## src/rtl/coco_pic.sv

```systemverilog
// coco_pic: fixed-priority interrupt controller with pending/mask/edge registers and an ack/EOI handshake to CP0.
// Optional macro PIC_SYNC2_EN turns the irq sample stage into a 2-flop synchronizer.

module coco_pic_lane (
    input  logic clk_i,
    input  logic rst_i,
    input  logic irq_i,
    input  logic edge_mode_i,
    input  logic w1c_i,
    input  logic eoi_clr_i,
    output logic pend_o
);
    logic irq_s_q;
    logic irq_d_q;
    logic pend_q, pend_d;
    logic rise;

`ifdef PIC_SYNC2_EN
    logic meta_q;

    always_ff @(posedge clk_i or posedge rst_i) begin
        if (rst_i) begin
            meta_q  <= 1'b0;
            irq_s_q <= 1'b0;
        end else begin
            meta_q  <= irq_i;
            irq_s_q <= meta_q;
        end
    end
`else
    always_ff @(posedge clk_i or posedge rst_i) begin
        if (rst_i) irq_s_q <= 1'b0;
        else       irq_s_q <= irq_i;
    end
`endif

    assign rise = irq_s_q & ~irq_d_q;

    // Clears (W1C, EOI) are applied before the set term, so a coincident edge wins.
    always_comb begin
        pend_d = irq_s_q;
        if (edge_mode_i) pend_d = (pend_q & ~w1c_i & ~eoi_clr_i) | rise;
    end

    always_ff @(posedge clk_i or posedge rst_i) begin
        if (rst_i) begin
            irq_d_q <= 1'b0;
            pend_q  <= 1'b0;
        end else begin
            irq_d_q <= irq_s_q;
            pend_q  <= pend_d;
        end
    end

    assign pend_o = pend_q;
endmodule

module coco_pic #(
    parameter int NUM_IRQ = 6,
    parameter int ID_W    = 4
) (
    input  logic               clk_i,
    input  logic               rst_i,
    input  logic [1:0]         add_i,
    input  logic               we_i,
    input  logic [31:0]        dat_i,
    output logic [31:0]        dat_o,
    input  logic [NUM_IRQ-1:0] irq_i,
    output logic               int_o,
    output logic [ID_W-1:0]    int_id_o,
    input  logic               ack_i,
    input  logic               eoi_i
);
    typedef enum logic [1:0] {
        ST_IDLE = 2'd0,
        ST_REQ  = 2'd1,
        ST_SVC  = 2'd2
    } state_t;

    state_t             state_q, state_d;
    logic               int_q, int_d;
    logic [ID_W-1:0]    id_q, id_d;
    logic [ID_W-1:0]    svc_q, svc_d;
    logic [NUM_IRQ-1:0] mask_q, edge_mode_q;
    logic               gen_q;
    logic [NUM_IRQ-1:0] pend, w1c, eoi_clr;
    logic [ID_W-1:0]    cand_id;
    logic               cand_any, cand_valid;
    logic               unused_dat;

    assign unused_dat = ^dat_i[31:NUM_IRQ];

    always_ff @(posedge clk_i or posedge rst_i) begin
        if (rst_i) begin
            mask_q      <= '0;
            edge_mode_q <= '0;
            gen_q       <= 1'b0;
        end else if (we_i) begin
            case (add_i)
                2'd1:    mask_q      <= dat_i[NUM_IRQ-1:0];
                2'd2:    gen_q       <= dat_i[0];
                2'd3:    edge_mode_q <= dat_i[NUM_IRQ-1:0];
                default: ;
            endcase
        end
    end

    assign w1c = (we_i && add_i == 2'd0) ? dat_i[NUM_IRQ-1:0] : '0;

    // EOI retires the in-service edge line; level lines simply follow their input.
    always_comb begin
        eoi_clr = '0;
        for (int i = 0; i < NUM_IRQ; i++)
            eoi_clr[i] = (state_q == ST_SVC) && eoi_i && edge_mode_q[i] && (svc_q == ID_W'(i));
    end

    for (genvar g = 0; g < NUM_IRQ; g++) begin : g_lane
        coco_pic_lane u_lane (
            .clk_i       (clk_i),
            .rst_i       (rst_i),
            .irq_i       (irq_i[g]),
            .edge_mode_i (edge_mode_q[g]),
            .w1c_i       (w1c[g]),
            .eoi_clr_i   (eoi_clr[g]),
            .pend_o      (pend[g])
        );
    end

    // Scan high to low so the lowest enabled index is the one left standing.
    always_comb begin
        cand_any = 1'b0;
        cand_id  = '0;
        for (int i = NUM_IRQ - 1; i >= 0; i--) begin
            if (pend[i] && mask_q[i]) begin
                cand_any = 1'b1;
                cand_id  = ID_W'(i);
            end
        end
    end

    assign cand_valid = cand_any & gen_q;

    always_comb begin
        state_d = state_q;
        int_d   = int_q;
        id_d    = id_q;
        svc_d   = svc_q;
        unique case (state_q)
            ST_IDLE: begin
                if (cand_valid) begin
                    state_d = ST_REQ;
                    int_d   = 1'b1;
                    id_d    = cand_id;
                end
            end
            ST_REQ: begin
                if (ack_i) begin
                    state_d = ST_SVC;
                    int_d   = 1'b0;
                    svc_d   = id_q;
                end else if (!cand_valid) begin
                    state_d = ST_IDLE;
                    int_d   = 1'b0;
                end else begin
                    id_d    = cand_id;
                end
            end
            ST_SVC: begin
                if (eoi_i) state_d = ST_IDLE;
            end
            default: state_d = ST_IDLE;
        endcase
    end

    always_ff @(posedge clk_i or posedge rst_i) begin
        if (rst_i) begin
            state_q <= ST_IDLE;
            int_q   <= 1'b0;
            id_q    <= '0;
            svc_q   <= '0;
        end else begin
            state_q <= state_d;
            int_q   <= int_d;
            id_q    <= id_d;
            svc_q   <= svc_d;
        end
    end

    assign int_o    = int_q;
    assign int_id_o = id_q;

    always_comb begin
        dat_o = '0;
        case (add_i)
            2'd0: dat_o[NUM_IRQ-1:0] = pend;
            2'd1: dat_o[NUM_IRQ-1:0] = mask_q;
            2'd2: begin
                dat_o[0]        = gen_q;
                dat_o[2:1]      = state_q;
                dat_o[8 +: ID_W] = svc_q;
            end
            default: dat_o[NUM_IRQ-1:0] = edge_mode_q;
        endcase
    end
endmodule

```

## config.mk

```make
export PLATFORM = asap7
export DESIGN_NAME = coco_pic
export DESIGN_NICKNAME = d
export VERILOG_FILES = /design/src/rtl/coco_pic.sv
export SDC_FILE = /design/constraint.sdc
export NUM_CORES = 1
export LEC_CHECK = 0
export ABC_AREA = 1
export BUFFER_PORTS_ARGS = -buffer_cell BUFx2_ASAP7_75t_R
export CAP_MARGIN = 20
export CORE_ASPECT_RATIO = 0.7
export CORE_MARGIN = 1
export CORE_UTILIZATION = 38
export CORNER = TC
export DETAILED_ROUTE_END_ITERATION = 10
export GPL_TIMING_DRIVEN = 0
export SYNTH_ARGS = -nofsm -noshare
export SYNTH_HDL_FRONTEND = slang
export SYNTH_HIERARCHICAL = 1
export SYNTH_MINIMUM_KEEP_SIZE = 0
export SYNTH_SLANG_ARGS = --single-unit
export TNS_END_PERCENT = 20
```

## constraint.sdc

```tcl
# times in ps, capacitances in fF
create_clock -name clk_i -period 270 [get_ports clk_i]
set_input_delay 54 -clock clk_i [delete_from_list [all_inputs] [get_ports clk_i]]
set_output_delay 54 -clock clk_i [all_outputs]
set_load 1 [all_outputs]
```

**Word-level counts from Yosys, hierarchy flattened**

Cells that the tools add are included.
Widths: inputs -> output; s select.

- Output and inout port bits: 37
- Word-level logic and storage cells: 147
- Register bits after elaboration: 42
- Input port bits: 45

- Eq/ne operators: 14
- Bitwise operators: 43
- Reductions and logical operators: 31
- Multiplexer cells: 34

Operators by type and width:

| kind | number |
|---|---|
| $mux 4 | 8 |
| $logic_and 1x1->1 | 20 |
| $and 1x1->1 | 19 |
| $not 1->1 | 18 |
| $pmux 3 s3 | 2 |
| $mux 1 | 15 |
| $reduce_and 2->1 | 5 |
| $eq 4x2->1 const B | 2 |
| $eq 4x3->1 const B | 2 |
| $mux 2 | 4 |
| $pmux 4 s2 | 1 |
| $eq 2x2->1 const B | 3 |
| $mux 6 | 1 |
| $ne 2x2->1 const B | 3 |
| $or 1x1->1 | 6 |
| $pmux 2 s3 | 1 |
| $reduce_and 3->1 | 2 |
| $eq 2x1->1 const B | 2 |
| $eq 4x1->1 const B | 1 |
| $logic_not 2->1 | 2 |
| $logic_not 4->1 | 1 |
| $mux 3 | 1 |
| $ne 3x3->1 const B | 1 |
| $pmux 1 s2 | 1 |
| $reduce_bool 2->1 | 1 |

**Longest topological paths before layout**

Gate-level depths: netlist (run 1).

- Word-level depth: 11
- Depth in mapped cells: 8
- Depth with buffers taken out: 8

**Modules after synthesis**

The synthesis (run 1) kept the hierarchy.

Modules (own cells, without submodules):

| module | area each (um^2) | sequential area each (um^2) | times used | cells each |
|---|---|---|---|---|
| coco_pic | 22.686 | 8.340 | 1 | 190 |
| coco_pic_lane | 1.895 | 1.137 | 6 | 12 |

**Worst setup path after synthesis (run 1)**

No wires, ideal clock.

- Kind: input-to-output
- Start point: input add_i[1]
- End point: output dat_o[3]
- Arrival time: 177.6 ps
- Path buffers: 2
- Data required time: 216.0 ps
- Stages on the path: 5
- Setup slack: 38.4 ps
- Cells stage by stage: BUFx3 NOR2x1 BUFx3 AND2x2 AO221x1

- Longest elaborated chain between the ends: 2
- Elaborated cells on any way between the ends: 4
- Those cells by class: eq/ne (2); mux (1); reduce/logical (1)

RTL lines:

| what | line | source |
|---|---|---|
| start: declaration | 64 | `input logic [1:0] add_i,` |
| $eq 2x2->1 (tied with other cells) | 194 | `case (add_i)` |
| $pmux 3 s3 (*) | 194 |  |
| end: declaration | 67 | `output logic [31:0] dat_o,` |

Every way passes the cells marked *; elsewhere a longest branch is shown, timed or not.

**Worst setup path in the final report (run 1)**

- Start point: register state_q[0]
- End point: output dat_o[1]

- Longest elaborated chain between the ends: 1

RTL lines:

| what | line | source |
|---|---|---|
| start: declaration | 80 | `state_t state_q, state_d;` |
| start signal: assignment | 182 | `state_q <= state_d;` |
| $pmux 3 s3 | 194 |  |

No other way between the ends.

==> metrics.csv, run 1 <==
metric,value,unit
finalWorstSetupSlack,-7.87,ps
r2r-start,g_lane[1].u_lane/pend_o$_DFF_PP0_,
path_clk_slew,24,ps
maxSlewViolCount,0,
drt-m2-wl,291,µm
grt_pass1_vias,2233,
grt_start_max_net_pins,23,
synthCells,262,
dieHeight,9.92,µm
fp.coreArea,88.4,µm²
path_cells,"INVx2, AND3x1, AO221x1, AO21x1, BUFx3",
m4WireLength,57,µm
clockBufferDepth,2,
crit_family,flip-flops,
drc_errors,0,
ys_ff_latch,40,
clock.fmax,3.60,GHz
final_util,48.0,%
crit_start,state_q[0]$_DFFE_PP0P_,
drive_above_1_share,36.7,%
start_util,38.5,%
slowest_stage,DFFASRHQNx1,
top_layer,M5,
yosys_warnings,38,
critical_path_buf_inv_count,2,
fin_crit_sh,103,%
arrival,224,ps
async_reset_ff_share,100,%
synth_flop_cell,DFFASRHQNx1,
grt_pass1_wl,1070,µm
cts_made_buffers,5,
outcome,finished with violations,
crit_required,216,ps
rsz0062_at_grt,yes,
num_antenna_cells,0,
worst_r2r_path_depth,8,
ioPinCount,82,
worstPathMaxFanout,2,
yosys-top-cells-count,"40 x DFFASRHQNx1, 28 x INVx1, 27 x BUFx2",
cp-end-kind,output pin,
nets,410,
clock-sinks,40,
dr_wl_m3,294,µm
worst_pin_slew,193,ps
relSlewSlack,39.6,%
reg2reg_slack,30,ps
first_pass_iters,4,
synth_area,34.1,µm²
die_w,13.3,µm
synthTopCellsByArea,"DFFASRHQNx1 45%, OAI21x1 6.2%, AND3x1 5.9%, AO21x1 5.9%, BUFx2 5.8%",
num_rows,29,
ant_nets,0,
avgViaCountPerCell,5.74,
clock_latency,57,ps
synth_cell_type_count,25,
htreeDepth,2,
synth_top_area_share,44.5,%
ir_drop,0.00527,V
vias,2429,
finalSetupViolCount,1,
synth.avg_cell_area,0.130,µm²
wl_per_cell,1.61,µm
cts_root_buf,BUFx4,
yosysMostFrequentCell,DFFASRHQNx1,
drt_wl_total,680,µm
tns,-7.87,ps
violations,setup timing,
grt_use_total,6.54,%
rr_endpoint,int_id_o[1]$_DFFE_PP0P_,
die_area,132,µm²
cts_tree,built,
hp-class,input pin to async pin,
grt-ovfl-total,0,
setup.worst_path.end,dat_o[1],
first_iter_violations,83,
p_leak,29.5,nW
power.density,12400,nW/µm²
cp.depth,5,
fin_skew,3.68,ps
syn2layout_area_growth,24.6,%
finalHoldViolCount,0,
crit_type,flop to output pin,
dp.final_hpwl,539,µm
yosysTopAreaCell,DFFASRHQNx1,
synth_seq_area_share,44.5,%
slowest_delay,66,ps
port_buffers,31,
worstSetupStartpointType,flop,
finalWeightedCongestion,0.555,
finalCriticalPeriod,278,ps
max_cap_viol_count,0,
## layout by cell type (no fill, tap or decap), drive strengths merged
cell / synthesis / final
NOR3: 1 / 1
AOI22: 5 / 5
TIELO: 1 / 24
AO22: 1 / 1
DFFASRHQN: 40 / 40
BUF: 30 / 77
NAND2: 22 / 22
AND3: 23 / 23
AO221: 3 / 3
AO21: 23 / 23
TIEHI: 7 / 40
OR5: 1 / 1
AND2: 5 / 5
OR3: 2 / 2
OR2: 6 / 6
NOR2: 13 / 13
AND5: 2 / 2
AOI21: 2 / 2
INV: 55 / 55
AND4: 2 / 2
OAI21: 18 / 18
## stage by stage
| step | area [µm²] | setup WS, ps | total power, W | instances | hold slack [ps] |
|---|---|---|---|---|---|
| after floorplan | 36.5 | 38.4 | 0.000372 | 318 | 39.5 |
| after global placement | 40.5 | -15.0 | 0.000411 | 407 | 51.5 |
| after detailed placement | 40.5 | -15.3 | 0.000413 | 407 | 52.0 |
| after CTS | 42.1 | -7.80 | 0.000526 | 422 | 9.85 |
| after global routing | 42.4 | -15.4 | 0.000549 | 423 | 9.32 |
| final | 42.4 | -7.87 | 0.000528 | 423 | 10.1 |
## kinds of logic (layout without fill, tap and decap cells)
| family | Yosys count | after routing | share of synthesized area (%) |
|---|---|---|---|
| other | 8 | 64 | 1.03 |
| AO/OA/AOI/OAI | 52 | 52 | 16.6 |
| flip-flops | 40 | 40 | 44.5 |
| AND/OR/NAND/NOR | 77 | 77 | 22.4 |
| buffers and inverters | 85 | 132 | 15.5 |
## power breakdown
group	leakage, nW	internal (W)	switching, W
Combinational	21.6	0.0000868	0.000117
Sequential	6.89	0.000185	0.0000314
Clock	0.972	0.0000527	0.0000547
## how the worst min path moves through the flow
stage                                        from                            endpoint  slack, ps  cells past startpoint
2_1_floorplan                               rst_i  g_lane[0].u_lane/irq_d_q$_DFF_PP0_         40                      1
3_3_place_gp   g_lane[5].u_lane/irq_s_q$_DFF_PP0_  g_lane[5].u_lane/irq_d_q$_DFF_PP0_         51                      1
3_5_place_dp   g_lane[5].u_lane/irq_s_q$_DFF_PP0_  g_lane[5].u_lane/irq_d_q$_DFF_PP0_         52                      1
4_1_cts                                     rst_i   g_lane[0].u_lane/pend_o$_DFF_PP0_         10                      2
5_1_grt                                  irq_i[5]  g_lane[5].u_lane/irq_s_q$_DFF_PP0_          9                      2
6_report                                    rst_i  g_lane[1].u_lane/irq_d_q$_DFF_PP0_         10                      2
## cell type report
type / instances / area (µm²)
clock buffer: 7 / 0.787
tap: 58 / 1.69
multi-input combinational: 129 / 13.5
timing repair buffer: 40 / 3.05
fill: 490 / 45.9
sequential: 40 / 15.2
tie: 64 / 2.80
inverter: 55 / 3.11
buffer: 30 / 2.38
## metal layers
layer | track usage, % | up-vias
M7 | 0 | -
M1 | - | 936
M5 | 2.61 | 0
M6 | 0 | 0
M3 | 11.4 | 145
M4 | 2.89 | 48
M2 | 15.5 | 1300
## registers in the layout, summed over array words and instances (netlist names)
name / cells
mask_q: 6
svc_q: 3
edge_mode_q: 6
int_id_o: 3
gen_q: 1
g_lane.u_lane/irq_s_q: 6
g_lane.u_lane/pend_o: 6
state_q: 2
int_o: 1
g_lane.u_lane/irq_d_q: 6
## repair_timing
action / 4_1_cts / 5_1_grt
setup endpoints to repair: 6 / 8
setup buffers: 2 / 1
pin swaps: 0 / 6
hold buffers: 6 / 0
gates resized for setup: 10 / 9
hold endpoints to repair: 6 / 0
No activity file was read; power rests on OpenSTA's default activity.
==> run 2, diff against run 1 <==
Settings changed: ABC_AREA 1 to default.
==> run 2 against run 1 <==
  * The run still ends with setup timing unresolved
  * Via count decreased by 1.7%
  * Clock-buffer cell count increased by 1
  * Clock power about the same
  * Sequential power increased by 11%
  * Routed wire length decreased by 0.74%
  * Critical endpoint is now dat_o[3]
==> metrics.csv, run 2 <==
metric,value,unit,change
design_area,40.7,µm²,-4.2%
fp.coreArea,83.3,µm²,-5.8%
wl_per_cell,1.61,µm,+0.45%
maxSlewViolCount,0,,unchanged
finalWorstSetupSlack,-5.25,ps,+2.61 ps
htreeDepth,2,,unchanged
dieHeight,9.76,µm,-1.6%
drive_above_1_share,39.0,%,+2.2 points
finalPower,0.000562,W,+6.5%
max_cap_viol_count,0,,unchanged
reg2reg_slack,9,ps,-21 ps
fin_cells,418,,-1.2%
worst_pin_slew,195,ps,+1.92 ps
synth_seq_area_share,46.3,%,+1.8 points
fin_skew,3.44,ps,-0.245 ps
port_buffers,29,,-6.5%
num_rows,28,,-3.4%
cts_made_buffers,5,,unchanged
synthTopCellsByArea,"DFFASRHQNx1 46%, NAND2x1 6.9%, OA21x2 5.9%, INVx1 5.9%, BUFx2 5.8%",,
avgViaCountPerCell,5.71,,-0.51%
async_reset_ff_share,100,%,unchanged
worstPathMaxFanout,3,,+1
clockBufferDepth,2,,unchanged
ir_drop,0.00437,V,-17%
finalHoldViolCount,0,,unchanged
first_iter_violations,37,,-55%
grt-ovfl-total,0,,unchanged
synth.avg_cell_area,0.126,µm²,-2.8%
power.density,13800,nW/µm²,+11%
p_leak,27.9,nW,-5.3%
placed_cell_area,38.9,µm²,-3.8%
drt_wl_total,675,µm,-0.74%
crit_required,216,ps,about the same
ant_nets,0,,unchanged
most-common-layout-cells,"57 x BUFx2, 42 x INVx1, 40 x DFFASRHQNx1, 40 x TIEHIx1, 26 x NAND2x1",,
arrival,221,ps,-3 ps
finalCriticalPeriod,275,ps,-2.61 ps
clock-sinks,40,,unchanged
dp.final_hpwl,536,µm,-0.58%
violations,setup timing,,
relSlewSlack,39.0,%,-0.60 points
start_util,39.3,%,+0.76 points
die_area,128,µm²,-3.2%
yosysMostFrequentCell,INVx1,,
ys_ff_latch,40,,unchanged
clock.fmax,3.63,GHz,+0.95%
grt_use_total,6.65,%,+0.11 points
crit_type,flop to output pin,,
yosysTopAreaCell,DFFASRHQNx1,,
grt_pass1_vias,2203,,-1.3%
ioPinCount,82,,unchanged
grt_pass1_wl,1060,µm,-0.94%
synth_area,32.7,µm²,-3.9%
vias,2388,,-1.7%
hp-class,input pin to async pin,,
finalWeightedCongestion,0.543,,-2.2%
die_w,13.1,µm,-1.7%
synth_top_area_share,46.3,%,+1.8 points
yosys_warnings,38,,unchanged
rsz0062_at_grt,yes,,
drc_errors,0,,unchanged
worstSetupStartpointType,flop,,
synth_cell_type_count,31,,+24%
cts_root_buf,BUFx4,,
dp.cells,400,,-1.7%
cp-end-kind,output pin,,
clock_latency,56,ps,about the same
grt_start_max_net_pins,23,,unchanged
crit_start,mask_q[3]$_DFFE_PP0P_,,
first_pass_iters,3,,-1
nets,406,,-0.98%
outcome,finished with violations,,
mostFrequentLayoutCell,BUFx2,,
final_util,48.8,%,+0.82 points
fin_crit_sh,102,%,-0.97 points
holdWs,8.83,ps,-1.24 ps
path_clk_slew,23,ps,about the same
num_antenna_cells,0,,unchanged
syn2layout_area_growth,24.2,%,
r2r-start,state_q[1]$_DFFE_PP0P_,,
synth_flop_cell,DFFASRHQNx1,,
yosys-top-cells-count,"44 x INVx1, 40 x DFFASRHQNx1, 26 x BUFx2, 26 x NAND2x1, 19 x OA21x2",,
finalSetupViolCount,5,,+4
synthCells,259,,-1.1%
cts_tree,built,,
## run 2: cell count changes after synthesis, moves of 7 or more
cell,previous run,this run
AND2x2,5,13
AND3x1,23,10
AO21x1,23,6
INVx1,28,44
INVx4,8,0
NAND2x1,10,26
NAND2x2,12,0
NOR2x1,13,6
OA21x2,0,19
OAI21x1,18,2
## run 2: report_power, final
group          switching [W]  internal, W
sequential         0.0000360     0.000204
clock              0.0000557    0.0000531
combinational       0.000104     0.000109
## run 2: logic make-up after synthesis
family / share of synthesized area, %
and+or+nand+nor: 19.3
DFF: 46.3
AOI/OAI and AO/OA: 17.3
buffers and inverters: 16.0
other: 1.07
## run 2: critical path, cell delays in order (launching register included)
cell,delay (ps)
DFFASRHQNx1,62
INVx1,16
AND2x2,22
AO21x1,21
AO22x1,27
BUFx3,19
## run 2: layout make-up
class,instances,area [µm²]
Clock buffer,8,0.831
Inverter,60,2.90
Fill cell,491,42.6
Sequential cell,40,15.2
Timing Repair Buffer,39,2.99
Buffer,30,2.36
Multi-Input combinational cell,121,12.0
Tap cell,56,1.63
Tie cell,64,2.80
## run 2: worst paths after layout
path	cells after the start	endpoint
min in group clk_i	2	g_lane[0].u_lane/irq_s_q$_DFF_PP0_
hold / removal	2	g_lane[2].u_lane/irq_d_q$_DFF_PP0_
max in group asynchronous	2	int_id_o[1]$_DFFE_PP0P_
setup reg to reg	7	g_lane[3].u_lane/pend_o$_DFF_PP0_
setup / recovery	5	dat_o[3]
hold reg to reg	1	g_lane[1].u_lane/irq_d_q$_DFF_PP0_
## run 2: timing repair
action	CTS	global route
gates cloned	0	0
pin swaps	3	0
setup endpoints to repair	7	8
hold buffers	6	0
setup buffers	4	0
gates resized for setup	6	2
hold endpoints to repair	6	0
## run 2: layer usage
metal | wire [µm] | global-route usage, % | vias up
M7 | 0 | 0 | -
M6 | 0 | 0 | 0
M5 | 29 | 2.11 | 0
M4 | 63 | 2.34 | 43
M3 | 301 | 12.0 | 141
M2 | 281 | 16.4 | 1281
M1 | - | - | 923
## run 2: stage by stage
stage | setup WS (ps) | TNS, ps
CTS | -6.52 | -20.6
detailed placement | 7.90 | 0
global placement | 9.22 | 0
global route | -13.0 | -63.7
floorplan | 33.5 | 0
finish | -5.25 | -14.9
==> run 3, diff against run 2 <==
Settings changed: SKIP_LAST_GASP from default to 1.
==> run 3 against run 2 <==
  * The run still ends with setup timing unresolved
  * Combinational power barely moved
  * Setup slack improved by 0.15 ps
  * Clock skew fell by 0.14 ps
  * Clock power barely moved
  * Clock-buffer cell count did not move
  * Global-route usage did not move
  * Via count rose by 0.21%
  * Fmax barely moved
  * Utilization barely moved
  * Critical path depth did not move
  * First-iteration DRC count rose by 14%
  * Critical path type unchanged
  * Largest power group unchanged
==> metrics.csv, run 3 (synthesis gave the netlist of run 2 again) <==
metric,value,unit,change
outcome,finished with violations,,
violations,setup timing,,
cts_tree,built,,
clock.fmax,3.63,GHz,about the same
dp.final_hpwl,536,µm,unchanged
hp-class,input pin to async pin,,
crit_family,flip-flops,,
reg2reg_slack,1,ps,-7 ps
worst_r2r_path_depth,7,,unchanged
grt-ovfl-total,0,,unchanged
fin_skew,3.29,ps,-0.143 ps
num_rows,28,,unchanged
final_util,48.8,%,about the same
die_area,128,µm²,unchanged
fin_crit_sh,102,%,about the same
arrival,221,ps,about the same
ant_nets,0,,unchanged
avgViaCountPerCell,5.71,,about the same
vias,2393,,+0.21%
grt_pass1_vias,2205,,+0.091%
wl_per_cell,1.61,µm,about the same
start_util,39.3,%,unchanged
max_cap_viol_count,0,,unchanged
drc_errors,0,,unchanged
finalSetupViolCount,5,,unchanged
critical_path_buf_inv_count,2,,unchanged
finalPower,0.000561,W,-0.23%
dieHeight,9.76,µm,unchanged
worstPathMaxFanout,3,,unchanged
clock_latency,56,ps,about the same
finalWorstSetupSlack,-5.11,ps,+0.149 ps
num_antenna_cells,0,,unchanged
path_clk_slew,22,ps,about the same
finalCriticalPeriod,275,ps,-0.149 ps
rsz0062_at_grt,yes,,
slowest_stage,DFFASRHQNx1,,
grt_pass1_wl,1060,µm,about the same
cts_made_buffers,5,,unchanged
drt_wl_total,676,µm,+0.15%
drive_above_1_share,38.8,%,-0.11 points
p_leak,27.8,nW,-0.16%
first_pass_iters,4,,+1
die_w,13.1,µm,unchanged
fp.coreArea,83.3,µm²,unchanged
clockBufferDepth,2,,unchanged
placed_cell_area,38.9,µm²,unchanged
ir_drop,0.00437,V,-0.16%
clock-sinks,40,,unchanged
ioPinCount,82,,unchanged
syn2layout_area_growth,24.3,%,about the same
htreeDepth,2,,unchanged
first_iter_violations,42,,+14%
cp-end-kind,output pin,,
grt_use_total,6.65,%,unchanged
mostFrequentLayoutCell,BUFx2,,
post-place-ws,7.90,ps,unchanged
grt_start_max_net_pins,23,,unchanged
crit_type,flop to output pin,,
finalWeightedCongestion,0.543,,unchanged
design_area,40.7,µm²,about the same
finalHoldViolCount,0,,unchanged
relSlewSlack,39.1,%,+0.096 points
maxSlewViolCount,0,,unchanged
slowest_delay,62,ps,about the same
path_cells,"INVx1, AND2x2, AO21x1, AO22x1, BUFx2",,
nets,407,,+0.25%
power.density,13800,nW/µm²,-0.26%
cp.depth,5,,unchanged
nFillCells,491,,unchanged
worstSetupStartpointType,flop,,
crit_required,216,ps,about the same
most-common-layout-cells,"61 x BUFx2, 44 x INVx1, 40 x DFFASRHQNx1, 40 x TIEHIx1, 26 x NAND2x1",,
rr_endpoint,g_lane[3].u_lane/pend_o$_DFF_PP0_,,
worst_pin_slew,195,ps,-0.306 ps
cts_root_buf,BUFx4,,
port_buffers,29,,unchanged
r2r-start,state_q[1]$_DFFE_PP0P_,,
==> run 3: cell count changes in the layout (fill, tap and decap cells not counted), sizes merged <==
| cell | delta |
|---|---|
| BUF | +1 |
==> run 3: worst max path at each step <==
| stage | start | endpoint | slack (ps) |
|---|---|---|---|
| 2_1_floorplan | state_q[1]$_DFFE_PP0P_ | g_lane[3].u_lane/pend_o$_DFF_PP0_ | 33 |
| 3_3_place_gp | state_q[1]$_DFFE_PP0P_ | g_lane[3].u_lane/pend_o$_DFF_PP0_ | 9 |
| 5_1_grt | mask_q[3]$_DFFE_PP0P_ | dat_o[3] | -13 |
| 4_1_cts | mask_q[3]$_DFFE_PP0P_ | dat_o[3] | -8 |
| 3_5_place_dp | state_q[1]$_DFFE_PP0P_ | g_lane[3].u_lane/pend_o$_DFF_PP0_ | 8 |
| 6_report | mask_q[5]$_DFFE_PP0P_ | dat_o[5] | -5 |
==> run 3: metrics by stage <==
stage	std cells	hold WS (ps)	setup TNS (ps)
4_1_cts	418	10.1	-28.8
6_report	419	9.18	-18.4
5_1_grt	419	10.3	-78.7
3_5_place_dp	400	50.5	0
3_3_place_gp	400	49.9	0
2_1_floorplan	315	39.5	0
==> run 3: cell type report <==
cell class	count	area, µm²	share of cell area, %
Buffer	30	2.36	5.81
Clock buffer	8	0.831	2.04
Inverter	60	2.87	7.06
Multi-Input combinational cell	121	12.0	29.5
Sequential cell	40	15.2	37.3
Tap cell	56	1.63	4.01
Tie cell	64	2.80	6.88
Timing Repair Buffer	40	3.02	7.42
==> run 3: timing repair <==
item | 4_1_cts | 5_1_grt
hold buffers | 6 | 0
pin swaps | 0 | 1
setup buffers | 4 | 1
endpoints found under the hold margin | 6 | 0
endpoints found under the setup margin | 7 | 8
resized for setup | 0 | 3
==> run 3: routing by layer <==
metal  up-vias  track usage [%]  routed length [µm]
M7           -                0                   0
M6           0                0                   0
M5           0             2.11                  28
M4          43             2.34                  63
M3         143             12.0                 301
M2        1282             16.4                 282
M1         925                -                   -
==> run 3: report_power, final <==
group / switching [W] / leakage (nW) / internal (W) / total (W)
logic: 0.000104 / 19.5 / 0.000109 / 0.000213
clock network: 0.0000558 / 0.972 / 0.0000531 / 0.000109
registers: 0.0000349 / 7.33 / 0.000204 / 0.000239
